[config.mk]
export PLATFORM = asap7
export DESIGN_NAME = mips_inst_enc
export DESIGN_NICKNAME = d
export VERILOG_FILES = /design/src/rtl/mips_inst_enc.sv
export SDC_FILE = /design/constraint.sdc
export NUM_CORES = 1
export LEC_CHECK = 0
export ABC_AREA = 1
export BUFFER_PORTS_ARGS = -buffer_cell BUFx2_ASAP7_75t_R
export CORE_MARGIN = 1
export CORE_UTILIZATION = 29
export CORNER = TC
export CTS_CLUSTER_SIZE = 16
export DETAILED_ROUTE_END_ITERATION = 16
export PLACE_DENSITY = 0.51
export SYNTH_ARGS = -nofsm -noshare
export SYNTH_HDL_FRONTEND = slang
export SYNTH_SLANG_ARGS = --single-unit
[constraint.sdc]
# times in ps, capacitances in fF
create_clock -name clock -period 310 [get_ports clock]
set_input_delay 31 -clock clock [delete_from_list [all_inputs] [get_ports clock]]
set_output_delay 31 -clock clock [all_outputs]
set_load 5 [all_outputs]
[src/rtl/mips_inst_enc.sv]
// Packs decoded MIPS instruction fields into 32-bit words, buffers them in a
// 2-entry FIFO and streams them into instruction memory. Macro: INST_ENC_STRICT_EN.
module mips_inst_enc #(
  parameter int unsigned ADDR_W    = 10,
  parameter int unsigned BASE_ADDR = 0
) (
  input  logic              clock,
  input  logic              reset_n,
  input  logic              flush,
  input  logic              req_valid,
  output logic              req_ready,
  input  logic [5:0]        req_opc,
  input  logic [5:0]        req_funct,
  input  logic [4:0]        req_rs,
  input  logic [4:0]        req_rt,
  input  logic [4:0]        req_rd,
  input  logic [4:0]        req_shamt,
  input  logic [15:0]       req_imm,
  input  logic [25:0]       req_target,
  output logic              wr_en,
  input  logic              wr_ready,
  output logic [ADDR_W-1:0] wr_addr,
  output logic [31:0]       wr_data,
  output logic              err_pulse,
  output logic [15:0]       err_count,
  output logic [ADDR_W:0]   words_written
);

  localparam logic [ADDR_W-1:0] BASE = ADDR_W'(BASE_ADDR);

`ifdef INST_ENC_STRICT_EN
  function automatic logic is_legal(input logic [5:0] opc, input logic [5:0] funct,
                                    input logic [4:0] rt);
    logic ok;
    case (opc)
      6'd0:       ok = funct inside {6'd0, 6'd2, 6'd3, 6'd4, 6'd6, 6'd7, 6'd8, 6'd9,
                                     [6'd32:6'd39], 6'd42, 6'd43};
      6'd1:       ok = rt inside {5'd0, 5'd1, 5'd16, 5'd17};
      6'd2, 6'd3: ok = 1'b1;
      default:    ok = opc inside {[6'd4:6'd15], 6'h20, 6'h21, 6'h23, 6'h24, 6'h25,
                                   6'h28, 6'h29, 6'h2b};
    endcase
    return ok;
  endfunction
`endif

  logic        legal;
  logic [31:0] word;
  logic [4:0]  rs_m, rt_m, rd_m, sh_m;

  always_comb begin
    rs_m = req_rs;
    rt_m = req_rt;
    rd_m = req_rd;
    sh_m = req_shamt;
    word = '0;
    case (req_opc)
      6'd0: begin
        case (req_funct)
          6'd0, 6'd2, 6'd3: rs_m = '0;
          6'd4, 6'd6, 6'd7: sh_m = '0;
          6'd8: begin
            rt_m = '0;
            rd_m = '0;
            sh_m = '0;
          end
          6'd9: begin
            rt_m = '0;
            sh_m = '0;
          end
          default: ;
        endcase
        word = {req_opc, rs_m, rt_m, rd_m, sh_m, req_funct};
      end
      6'd1:       word = {req_opc, rs_m, rt_m, req_imm};
      6'd2, 6'd3: word = {req_opc, req_target};
      default: begin
        if (req_opc == 6'h0F) rs_m = '0;
        if (req_opc == 6'd6 || req_opc == 6'd7) rt_m = '0;
        word = {req_opc, rs_m, rt_m, req_imm};
      end
    endcase
`ifdef INST_ENC_STRICT_EN
    legal = is_legal(req_opc, req_funct, req_rt);
`else
    legal = 1'b1;
`endif
  end

  logic [31:0] mem [2];
  logic        head;
  logic        tail;
  logic [1:0]  count;
  logic        accept, push, pop;

  assign req_ready = (count != 2'd2);
  assign wr_en     = (count != 2'd0);
  assign wr_data   = wr_en ? mem[head] : '0;
  assign tail      = head ^ count[0];
  assign accept    = req_valid && req_ready;
  assign push      = accept && legal && !flush;
  assign pop       = wr_en && wr_ready && !flush;

  always_ff @(posedge clock) begin
    if (push) mem[tail] <= word;
  end

  always_ff @(posedge clock or negedge reset_n) begin
    if (!reset_n) begin
      count         <= '0;
      head          <= 1'b0;
      wr_addr       <= BASE;
      words_written <= '0;
      err_pulse     <= 1'b0;
      err_count     <= '0;
    end else if (flush) begin
      count         <= '0;
      head          <= 1'b0;
      wr_addr       <= BASE;
      words_written <= '0;
      err_pulse     <= 1'b0;
    end else begin
      count     <= count + 2'(push) - 2'(pop);
      err_pulse <= accept && !legal;
      if (accept && !legal && err_count != 16'hFFFF) err_count <= err_count + 16'd1;
      if (pop) begin
        head    <= ~head;
        wr_addr <= wr_addr + 1'b1;
        if (words_written != '1) words_written <= words_written + 1'b1;
      end
    end
  end

endmodule

# Yosys cells after proc, flatten, opt, wreduce, memory -nomap -nowiden
# Memories as Yosys holds them, arrays and structs flattened.
# Index checks and enable logic that the tools add are counted.
[classes] eq_ne=15 n_reduce_logical=16 n_bitwise=2 add_sub_neg=4 muxes=18
[ops] op="one-hot mux 26 bit (3 select lines)" n=1
[ops] op="2-to-1 mux 11 bit" n=3
[ops] op="2-to-1 mux 32 bit" n=1
[ops] op="== test 6 x 3 -> 1 bit (second input constant)" n=5
[ops] op="2-to-1 mux 5 bit" n=6
[ops] op="== test 6 x 2 -> 1 bit (second input constant)" n=4
[ops] op="2-to-1 mux 10 bit" n=2
[ops] op="== test 6 x 4 -> 1 bit (second input constant)" n=3
[ops] op="logical NOT 6 bit" n=2
[ops] op="adder 11 x 1 -> 11 bit (second input constant)" n=1
[ops] op="!= test 11 bit (second input constant)" n=1
[ops] op="adder 10 x 1 -> 10 bit (second input constant)" n=1
[ops] op="== test 6 x 1 -> 1 bit (second input constant)" n=1
[ops] op="nonzero test 2 bit" n=3
[ops] op="OR reduction 5 bit" n=1
[ops] op="logical AND 1 bit" n=4
[ops] op="2-to-1 mux 1 bit" n=4
[ops] op="OR reduction 2 bit" n=2
[ops] op="OR reduction 3 bit" n=1
[ops] op="adder 2 x 1 -> 2 bit" n=1
[ops] op="2-to-1 mux 2 bit" n=1
[ops] op="!= test 2 bit (second input constant)" n=1
[ops] op="AND reduction 2 bit" n=1
[ops] op="subtractor 2 x 1 -> 2 bit" n=1
[ops] op="other kinds (4)" n=4
[totals] ram_bits=64 in_bits=79 out_inout_bits=72 regBits=24 n_memories=1 wordCells=60
[mem_list] memory="mem" words=2 word_bits=32 rd=1 rd_clocked_by_memory_dff=0 write_ports=1 line="90" rtl="logic [31:0] mem [2];"

# Longest topological paths before layout
# Gate-level depths: netlist (run 1).
[depth] depth_word=6 mapped_depth=9 mapped_depth_nobuf=8

# Least setup slack after synthesis (run 1)
# Ideal clock, no wire load.
[synth_path] path_kind="register to output" from="reg count[0]" to="out wr_data[10]" required_ps=279.0 stages_incl_launch_ff=7 arrival_time_ps=248.0 n_path_buf=2 path_slack_ps=31.0 path_cell_list="DFFASRHQNx1 > NAND2x2 > BUFx6f > INVx1 > BUFx2 > AO21x1 > AOI21x1"
[synth_via] elab_chain_cells=2
[synth_lines] item="from (decl)" line="93" rtl="logic [1:0] count;"
[synth_lines] item="from (signal assigned)" line="123" rtl="count <= count + 2'(push) - 2'(pop);"
[synth_lines] item="nonzero test 2 bit" line="97" rtl="assign wr_en = (count != 2'd0);"
[synth_lines] item="via wr_en" line="20" rtl="output logic wr_en,"
[synth_lines] item="2-to-1 mux 32 bit" line="98" rtl="assign wr_data = wr_en ? mem[head] : '0;"
[synth_lines] item="to (decl)" line="23" rtl="output logic [31:0] wr_data,"
# The timed path passes the listed nets, and every way through them passes these cells.

# Final worst setup path (run 1)
[layout_path] from="reg count[1]" to="out wr_data[20]"
[layout_via] elab_chain_cells=2
[layout_lines] item="nonzero test 2 bit" line="97"
[layout_lines] item="2-to-1 mux 32 bit" line="98"
# Every way passes these cells.

==> results.yml, run 1 <==
sta:
  timing.hold.ws_ps: 3.11
  clock_skew_ps: 6.10
  maxSlewViolCount: 0
  layout_min_cycle_time_ps: 311
  tightestPinTransition_ps: 114
  rsz0062_at_grt: "true"
  worst_slack_ps: -0.899
  fin_crit_sh_pct: 100
  tns_ps: -2.33
  fmax_ghz: 3.22
  hold_viol_final: 0
  slew_headroom_pct: 64.4
  setup_viol: 5
power:
  p_sw_share_pct: 35.8
  power_frac_comb_pct: 37.8
  seq_power_share_pct: 41.9
  clockPowerShare_pct: 20.3
  power_mw: 1.34
  peakVddDrop_uv: 3440
  leakage_nw: 80.7
  switchingPower_mw: 0.482
  p_int_mw: 0.863
  powerDensity_nw_per_um2: 13500
drt:
  final_antenna_net_count: 0
  drtIter0Drc: 57
  dr.pass1.iters: 4
  via_per_inst: 6.42
  wl_m3_um: 922
  vias: 6103
  wl_mm: 2.05
  drt-m2-wl_um: 855
  drc_errors: 0
  wl_m4_um: 209
  wl_per_cell_um: 2.15
critical_path:
  cp-start-kind: "flop"
  crit_buf_inv: 3
  crit_required_ps: 279
  path_delay_family: "flip-flops"
  cp_max_fo: 7
  max_stage_delay_ps: 77
  cp.arrival_ps: 280
  crit_type: "flop to primary output"
  cp-end-kind: "primary output"
  crit_slowest_cell: "DFFASRHQNx1"
  crit_chain: "NAND2x2 -> INVx3 -> BUFx6f -> AO21x1 -> AOI21x1 -> BUFx3"
place:
  dp_cells: 895
  dp_slack_ps: 12.5
  placed_area_um2: 93.2
  dp.final_hpwl_mm: 1.53
  gp_congestion: 0.545
  port_buffers: 133
final_layout:
  final_cells: 950
  layout.nets: 902
  final_common_cell: "BUFx2"
  final_cell_mix: "BUFx2, AOI21x1, NOR2x1, DFFHQNx1, AO21x1"
  multi_input_area_um2: 45.0
  n_fill_cell: 1404
  syn2layout_area_growth_pct: 24.9
  post-route-util_pct: 36.7
  regArea_um2: 27.8
  fin_area_um2: 99.8
  drive_gt1_share_pct: 36.5
  antennaDiodeCount: 0
cts:
  tritoncts: "done"
  numCtsBuffers: 9
  clk_latency_ps: 68
  path_clk_slew_ps: 31
  h-tree-depth: 3
  cts_root_buf: "BUFx4"
  clock-sinks: 88
  clockBufferDepth: 2
logic_synthesis:
  synth_top_area_share_pct: 23.4
  syn_avg_cell_area_um2: 0.127
  synthArstFlopShare_pct: 27.3
  syn_inst: 629
  synth_warnings: 1
  syn_area_um2: 79.9
  ys_seq_elements: 88
  yosysTopAreaCell: "DFFHQNx1"
  yosysSeqAreaShare_pct: 34.8
  synthTopCellsByArea: "DFFHQNx1, DFFASRHQNx1, AOI21x1, NOR2x1, AO21x1"
  ys.flop_type: "DFFHQNx1"
  synth.distinct_cells: 37
floorplanning:
  ios: 151
  die_area_um2: 346
  die_y_um: 18.6
  core_area_um2: 272
  row_count: 61
  start_util_pct: 29.4
  die_width_um: 18.6
grt:
  grt_first_pass_wirelength_mm: 3.15
  grt_remaining_overflow: 0
  grt_usage_pct: 7.31
  grt_max_degree: 32
  grt_pass1_vias: 5833
status:
  status: "finished, violations left"
  violations: "negative setup slack"
min_path:
  min_path_type: "primary input to flop"
flow_run:
  cap_viol_max_count: 0
[kinds of logic after synthesis]
family | Yosys count | synth area share [%]
simple gates | 200 | 24.9
flops | 88 | 34.8
xor+xnor | 6 | 1.22
buf+inv | 117 | 8.82
compound gates | 216 | 30.2
other cells | 2 | 0.110
[power by group through the flow]
stage	Sequential [mW]	Clock, mW	Combinational (mW)
after floorplan	0.568	0	0.393
after global placement	0.583	0	0.473
after detailed placement	0.579	0	0.477
after CTS	0.564	0.279	0.514
after global routing	0.571	0.288	0.536
final	0.563	0.273	0.508
[cell type report]
class                           count  area share, %
Tap cell                          122           3.57
Clock buffer                       12           2.00
Sequential cell                    88           27.8
Inverter                           68           3.20
Tie cell                           41           1.80
Clock inverter                      4          0.833
Timing Repair Buffer              193           15.7
Multi-Input combinational cell    422           45.1
[what timing repair did]
| action | CTS | global route |
|---|---|---|
| hold buffers | 30 | 1 |
| pin swaps | 1 | 0 |
| resized for setup | 42 | 0 |
| gates cloned | 3 | 0 |
| hold endpoints to repair | 63 | 1 |
| setup buffers | 5 | 0 |
| setup endpoints to repair | 32 | 28 |
[worst reg2reg max path: stages, from the launching register on]
cell	delay, ps
DFFASRHQNx1	77
NAND2x2	26
BUFx3	25
BUFx3	23
AND3x1	31
BUFx3	33
INVx3	16
AOI211x1	19
NOR2x1	15
NOR2x1	12
[synthesized netlist by cell type (7+ instances only)]
master and count:
BUFx2 39, OA211x2 7, DFFASRHQNx1 24, NOR2x2 7, NAND3x1 10, NOR2x1 64
INVx2 8, AO21x1 63, AND3x1 20, AOI21x1 76, DFFHQNx1 64, OAI21x1 47
INVx1 58, AND2x2 47, NAND2x1 31
[final timing paths]
path | from | endpoint | slack [ps] | cells past startpoint
setup / recovery | count[1]$_DFF_PN0_ | wr_data[20] | -0.9 | 6
hold / removal | req_target[21] | mem[0][21]$_DFFE_PP_ | 3 | 4
setup reg to reg | count[1]$_DFF_PN0_ | words_written[8]$_DFFE_PN0P_ | 17 | 9
hold reg to reg | mem[0][6]$_DFFE_PP_ | mem[0][6]$_DFFE_PP_ | 52 | 1
max in group asynchronous | reset_n | wr_addr[1]$_DFFE_PN0P_ | 273 | 3
min in group asynchronous | reset_n | words_written[2]$_DFFE_PN0P_ | 6 | 3
[layer usage]
layer / global-route usage [%] / share of wire (%) / up-vias
M2: 16.7 / 42 / 3308
M7: 0 / 0 / -
M6: 0 / 0 / 0
M4: 3.69 / 10 / 75
M1: - / - / 2414
M3: 13.8 / 45 / 306
M5: 1.74 / 2.8 / 0
[registers in the layout, summed over array words and instances (netlist names)]
name           flops
head               1
wr_addr           10
mem               64
count              2
words_written     11
Power figures use the tool's default switching activity.
==> inputs of run 2 (changes only) <==
--- a/config.mk
+++ b/config.mk
@@ -5,14 +5,13 @@
 export SDC_FILE = /design/constraint.sdc
 export NUM_CORES = 1
 export LEC_CHECK = 0
-export ABC_AREA = 1
 export BUFFER_PORTS_ARGS = -buffer_cell BUFx2_ASAP7_75t_R
 export CORE_MARGIN = 1
 export CORE_UTILIZATION = 29
 export CORNER = TC
 export CTS_CLUSTER_SIZE = 16
 export DETAILED_ROUTE_END_ITERATION = 16
-export PLACE_DENSITY = 0.51
+export PLACE_DENSITY = 0.52
 export SYNTH_ARGS = -nofsm -noshare
 export SYNTH_HDL_FRONTEND = slang
 export SYNTH_SLANG_ARGS = --single-unit
==> run 2 against run 1 <==
Compared with the run above:
- the run still ends with negative setup slack unresolved
- first-iteration DRC count is 54% higher
- total power decreased by 21%
- clock skew shrank 2.1 ps
- final area decreased by 12%
- global-route usage fell by 0.40 points
- wire length shrank 14%
- clock-buffer cell count is the same
- area after synthesis decreased by 11%
- clock power down 25%
- non-clock buffer count is 30 lower
==> results.yml, run 2 <==
status:
  status: "finished, violations left"
  violations: "negative setup slack"
logic_synthesis:
  ys.flop_type: "DFFHQNx1"
  synth_xor_area_share_pct: 1.40
  syn_area_um2: 70.9
  synthSimpleGateAreaFrac_pct: 23.6
  synth_fa_ha_area_share_pct: 0
  synth_warnings: 1
  syn_inst: 556
  synthTopCellsByCount: "NAND2x1, OA21x2, DFFHQNx1"
  synth_comb_area_leader: "compound AO/OA/AOI/OAI gates"
  yosysMostFrequentCell: "NAND2x1"
  synth_compound_area_share_pct: 25.7
  ys_seq_elements: 88
  yosysSeqAreaShare_pct: 39.2
  syn_avg_cell_area_um2: 0.127
  synthArstFlopShare_pct: 27.3
  synth.distinct_cells: 35
  yosysTopAreaCell: "DFFHQNx1"
  synthTopCellsByArea: "DFFHQNx1, NAND2x1, DFFASRHQNx1, OA21x2, OA211x2"
  synth_top_area_share_pct: 26.3
power:
  powerDensity_nw_per_um2: 12200
  leakage_nw: 73.2
  peakVddDrop_uv: 2960
  power_mw: 1.07
final_layout:
  final_cells: 835
  layout.nets: 795
  largest_register_ffs: 64
  antennaDiodeCount: 0
  reg.largest.list: "mem: 64 flops, words_written: 11 flops, wr_addr: 10 flops"
  syn2layout_area_growth_pct: 23.9
  final_common_cell: "BUFx2"
  drive_gt1_share_pct: 45.5
  final_cell_mix: "BUFx2, NAND2x1, OA21x2"
  regMostFlops: "mem"
sta:
  fin_crit_sh_pct: 103
  timing.hold.ws_ps: 6.04
  maxSlewViolCount: 0
  tightestPinTransition_ps: 150
  hold_viol_final: 0
  setup_viol: 8
  fmax_ghz: 3.14
  clock_skew_ps: 4.01
  layout_min_cycle_time_ps: 318
  worst_slack_ps: -8.20
  rsz0062_at_grt: "true"
  slew_headroom_pct: 53.3
grt:
  grt_max_degree: 65
  m4_usage_pct: 3.07
  grt_first_pass_wirelength_mm: 2.72
  top_usage_layer: "M2"
  use_m2_pct: 15.8
  grtUsagem3_pct: 12.6
  grt_usage_pct: 6.92
  grt_remaining_overflow: 0
  grt_pass1_vias: 5388
place:
  dp.final_hpwl_mm: 1.25
  dp_cells: 801
  dp_slack_ps: 28.3
  port_buffers: 133
  gp_congestion: 0.538
cts:
  cts_root_buf: "BUFx4"
  numCtsBuffers: 9
  path_clk_slew_ps: 28
  clockBufferDepth: 2
  h-tree-depth: 3
  clock-sinks: 88
  tritoncts: "done"
  clk_latency_ps: 65
floorplanning:
  die_area_um2: 311
  die_width_um: 17.6
  die_y_um: 17.6
  ios: 151
  start_util_pct: 29.6
  core_area_um2: 239
  row_count: 57
drt:
  wl_mm: 1.77
  via_per_inst: 6.67
  vias: 5568
  dr.pass1.iters: 4
  wl_per_cell_um: 2.11
  final_antenna_net_count: 0
  drtIter0Drc: 88
  drc_errors: 0
critical_path:
  cp.arrival_ps: 372
  cp-start-kind: "flop"
  r2r_setup_slack_ps: -8
  endpoint: "mem[0][20]$_DFFE_PP_"
  r2r_end: "mem[0][20]$_DFFE_PP_"
  rr_worst_depth: 7
  rr_startpoint: "head$_DFFE_PN0P_"
  cp-end-kind: "flop"
  cp_max_fo: 64
  crit_path_start: "head$_DFFE_PN0P_"
  crit_type: "flop to flop"
  crit_required_ps: 363
min_path:
  min_path_type: "primary input to flop"
flow_run:
  cap_viol_max_count: 0
[run 2: changes by cell type in the layout (fill, tap and decap cells not counted), sizes merged, moves of 10 or more]
cell / previous run / this run
AND2: 48 / 9
AO21: 64 / 16
AO222: 0 / 16
AOI21: 76 / 3
BUF: 205 / 175
NAND2: 36 / 108
NAND3: 11 / 0
NOR2: 71 / 6
OA21: 6 / 68
OA211: 7 / 36
OAI21: 47 / 11
OR3: 1 / 15
OR4: 0 / 10
[run 2: worst max-delay path: stages (launching register included)]
cell and delay [ps]:
DFFASRHQNx1 72, BUFx3 30, BUFx3 22, OR2x2 23, AO21x2 24, BUFx10 31
NAND2x1 32, OA21x2 26
[run 2: cell type report]
class / instances / area (um^2)
clock buffer: 12 / 1.37
clock inverter: 4 / 0.321
timing repair buffer: 163 / 14.3
multi-input combinational: 348 / 36.0
tie: 41 / 1.79
fill: 1226 / 152
sequential: 88 / 27.8
inverter: 65 / 2.95
tap: 114 / 3.32
[run 2: metrics by stage]
step / TNS (ps) / area, um^2 / util (%)
2_1_floorplan: 0 / 72.6 / -
3_3_place_gp: 0 / 82.7 / 34.6
3_5_place_dp: 0 / 82.7 / 34.6
4_1_cts: 0 / 86.0 / 35.9
5_1_grt: -107 / 87.8 / 36.7
6_report: -41.5 / 87.8 / 36.7
[run 2: cell families (layout without fill, tap and decap cells)]
logic type | count (synthesis) | after routing
buffers and inverters | 118 | 244
AO/OA/AOI/OAI | 159 | 159
flip-flops | 88 | 88
other | 2 | 41
XOR/XNOR | 6 | 6
AND/OR/NAND/NOR | 183 | 183
[run 2: repair_timing]
action	CTS	global route
resized for setup	22	56
cloned	2	0
endpoints found under the hold margin	35	0
hold buffers	8	0
setup buffers	4	4
endpoints found under the setup margin	33	35
pin swaps	1	6
[run 2: worst min-delay path by stage]
| stage | from | endpoint | cells after the start |
|---|---|---|---|
| floorplan | reset_n | count[0]$_DFF_PN0_ | 0 |
| global placement | reset_n | wr_addr[1]$_DFFE_PN0P_ | 1 |
| detailed placement | reset_n | wr_addr[1]$_DFFE_PN0P_ | 1 |
| CTS | wr_ready | count[1]$_DFF_PN0_ | 3 |
| global route | req_rt[0] | mem[1][16]$_DFFE_PP_ | 3 |
| finish | req_rt[1] | mem[0][17]$_DFFE_PP_ | 3 |
[run 2: metal layers]
metal / vias to the layer above / wire length (um)
M1: 2166 / -
M2: 2978 / 694
M3: 338 / 797
M4: 86 / 178
M5: 0 / 96
M6: 0 / 0
M7: - / 0
[run 2: power breakdown]
part / internal, mW / switching, mW
sequential: 0.421 / 0.0577
combinational: 0.210 / 0.175
clock: 0.0855 / 0.119
total: 0.717 / 0.352
==> inputs of run 3 (changes only) <==
--- a/config.mk
+++ b/config.mk
@@ -9,6 +9,7 @@
 export CORE_MARGIN = 1
 export CORE_UTILIZATION = 29
 export CORNER = TC
+export CTS_BUF_LIST = BUFx2_ASAP7_75t_R BUFx4_ASAP7_75t_R BUFx8_ASAP7_75t_R
 export CTS_CLUSTER_SIZE = 16
 export DETAILED_ROUTE_END_ITERATION = 16
 export PLACE_DENSITY = 0.52
==> run 3 against run 2 <==
Compared with the run above:
- the flow still finishes with violations (negative setup slack)
- cell count stayed put
- sequential share of layout area is 0.053 points higher
- first-iteration DRC count is 2.3% higher
- clock power is 6% lower
- fmax is 0.23% higher
- combinational power hardly changed
- final area is 0.17% lower
- critical path depth stayed put
- global-route usage hardly changed
- worst hold slack hardly changed
- via count is 0.56% lower
- utilization is 0.061 points lower
- critical path type unchanged
- largest cell class unchanged
==> results.yml, run 3 (synthesis results as in run 2) <==
critical_path:
  cp-start-kind: "flop"
  path_delay_family: "buffers and inverters"
  cp-end-kind: "flop"
  crit_type: "flop to flop"
  crit_slowest_cell: "DFFASRHQNx1"
  crit_buf_inv: 3
  cp.arrival_ps: 371
  cpMostUsedCell: "BUFx3"
  crit_required_ps: 364
  crit_chain: "BUFx3 -> BUFx3 -> OR2x2 -> AO21x2 -> BUFx10 -> NAND2x1 -> OA21x2"
  cp_max_fo: 64
  max_stage_delay_ps: 72
final_layout:
  layout.nets: 795
  post-route-util_pct: 36.6
  final_cell_mix: "BUFx2, NAND2x1, OA21x2"
  final_common_cell: "BUFx2"
  reg.largest.list: "mem: 64 flops, words_written: 11 flops, wr_addr: 10 flops"
  syn2layout_area_growth_pct: 23.7
  final_cells: 835
  largest_register_ffs: 64
  regArea_um2: 27.8
  antennaDiodeCount: 0
  drive_gt1_share_pct: 45.5
  n_fill_cell: 1225
  regMostFlops: "mem"
  multi_input_area_um2: 36.0
sta:
  slew_headroom_pct: 53.8
  rsz0062_at_grt: "true"
  clock_skew_ps: 4.41
  tns_ps: -35.7
  fmax_ghz: 3.15
  worst_slack_ps: -7.46
  maxSlewViolCount: 0
  tightestPinTransition_ps: 148
  fin_crit_sh_pct: 102
  layout_min_cycle_time_ps: 317
  hold_viol_final: 0
  setup_viol: 8
min_path:
  min_path_type: "primary input to flop"
cts:
  clk_latency_ps: 65
  clockBufferDepth: 2
  tritoncts: "done"
  path_clk_slew_ps: 28
  clock-sinks: 88
  numCtsBuffers: 9
  h-tree-depth: 3
  cts_root_buf: "BUFx4"
power:
  powerDensity_nw_per_um2: 12000
  leakage_nw: 72.9
  peakVddDrop_uv: 3130
  power_mw: 1.06
floorplanning:
  die_width_um: 17.6
  row_count: 57
  ios: 151
  core_area_um2: 239
  start_util_pct: 29.6
  die_area_um2: 311
  die_y_um: 17.6
place:
  dp_cells: 801
  port_buffers: 133
  dp_slack_ps: 28.3
  dp.final_hpwl_mm: 1.25
  gp_congestion: 0.538
drt:
  wl_m3_um: 793
  drt-m2-wl_um: 694
  wl_mm: 1.76
  drc_errors: 0
  dr.pass1.iters: 4
  final_antenna_net_count: 0
  drtIter0Drc: 90
  via_per_inst: 6.63
  wl_per_cell_um: 2.11
  vias: 5537
  wl_m4_um: 179
grt:
  grt_remaining_overflow: 0
  grt_max_degree: 65
  grt_first_pass_wirelength_mm: 2.72
  grt_usage_pct: 6.91
  grt_pass1_vias: 5386
status:
  violations: "negative setup slack"
  status: "finished, violations left"
flow_run:
  cap_viol_max_count: 0
-- run 3: area by class of cell --
class,instances,share of cell area [%]
repair buffers,163,16.3
flip-flops and latches,88,31.7
clock inverters,5,0.433
clock buffers,11,1.33
well taps,114,3.79
multi-input cells,348,41.1
inverters,65,3.36
tie cells,41,2.05
-- run 3: worst reg2reg max path, delay by kind of cell (launching register included) --
family          cells  stage delay (ps)
buf+inv             3               84
compound gates      2               51
simple gates        2               99
flops               1               72
-- run 3: path summary, 6_finish.rpt --
| check | startpoint | endpoint | slack (ps) | cells past startpoint |
|---|---|---|---|---|
| worst max-delay path | head$_DFFE_PN0P_ | mem[0][20]$_DFFE_PP_ | -7 | 7 |
| worst min-delay path | req_rt[1] | mem[0][17]$_DFFE_PP_ | 6 | 3 |
| worst max register to register | head$_DFFE_PN0P_ | mem[0][20]$_DFFE_PP_ | -7 | 7 |
| worst min register to register | words_written[10]$_DFFE_PN0P_ | words_written[10]$_DFFE_PN0P_ | 62 | 1 |
| max in group asynchronous | reset_n | words_written[7]$_DFFE_PN0P_ | 274 | 3 |
| min in group asynchronous | reset_n | words_written[10]$_DFFE_PN0P_ | 7 | 3 |
-- run 3: repair_timing --
action	in CTS	in global routing
hold buffers	8	0
hold endpoints to repair	35	0
pin swaps	1	6
resized for setup	22	56
gates cloned	2	0
setup buffers	4	4
endpoints found under the setup margin	33	35
-- run 3: per-layer routing --
metal,part of all wire [%],vias up,track usage [%]
M1,-,2166,-
M2,39,2959,15.7
M3,45,325,12.6
M4,10,87,3.07
M5,5.4,0,2.70
M6,0,0,0
M7,0,-,0
-- run 3: per-stage QoR --
| stage | area [um^2] | hold WS, ps |
|---|---|---|
| floorplan | 72.6 | 9.84 |
| global placement | 82.7 | 52.7 |
| detailed placement | 82.7 | 52.9 |
| CTS | 85.8 | 1.93 |
| global route | 87.6 | 0.832 |
| finish | 87.6 | 6.06 |
-- run 3: power breakdown --
part           switching [mW]  internal (mW)  leakage, nW
Sequential             0.0577          0.421         18.0
Clock                   0.119         0.0729         1.79
Combinational           0.175          0.210         53.2
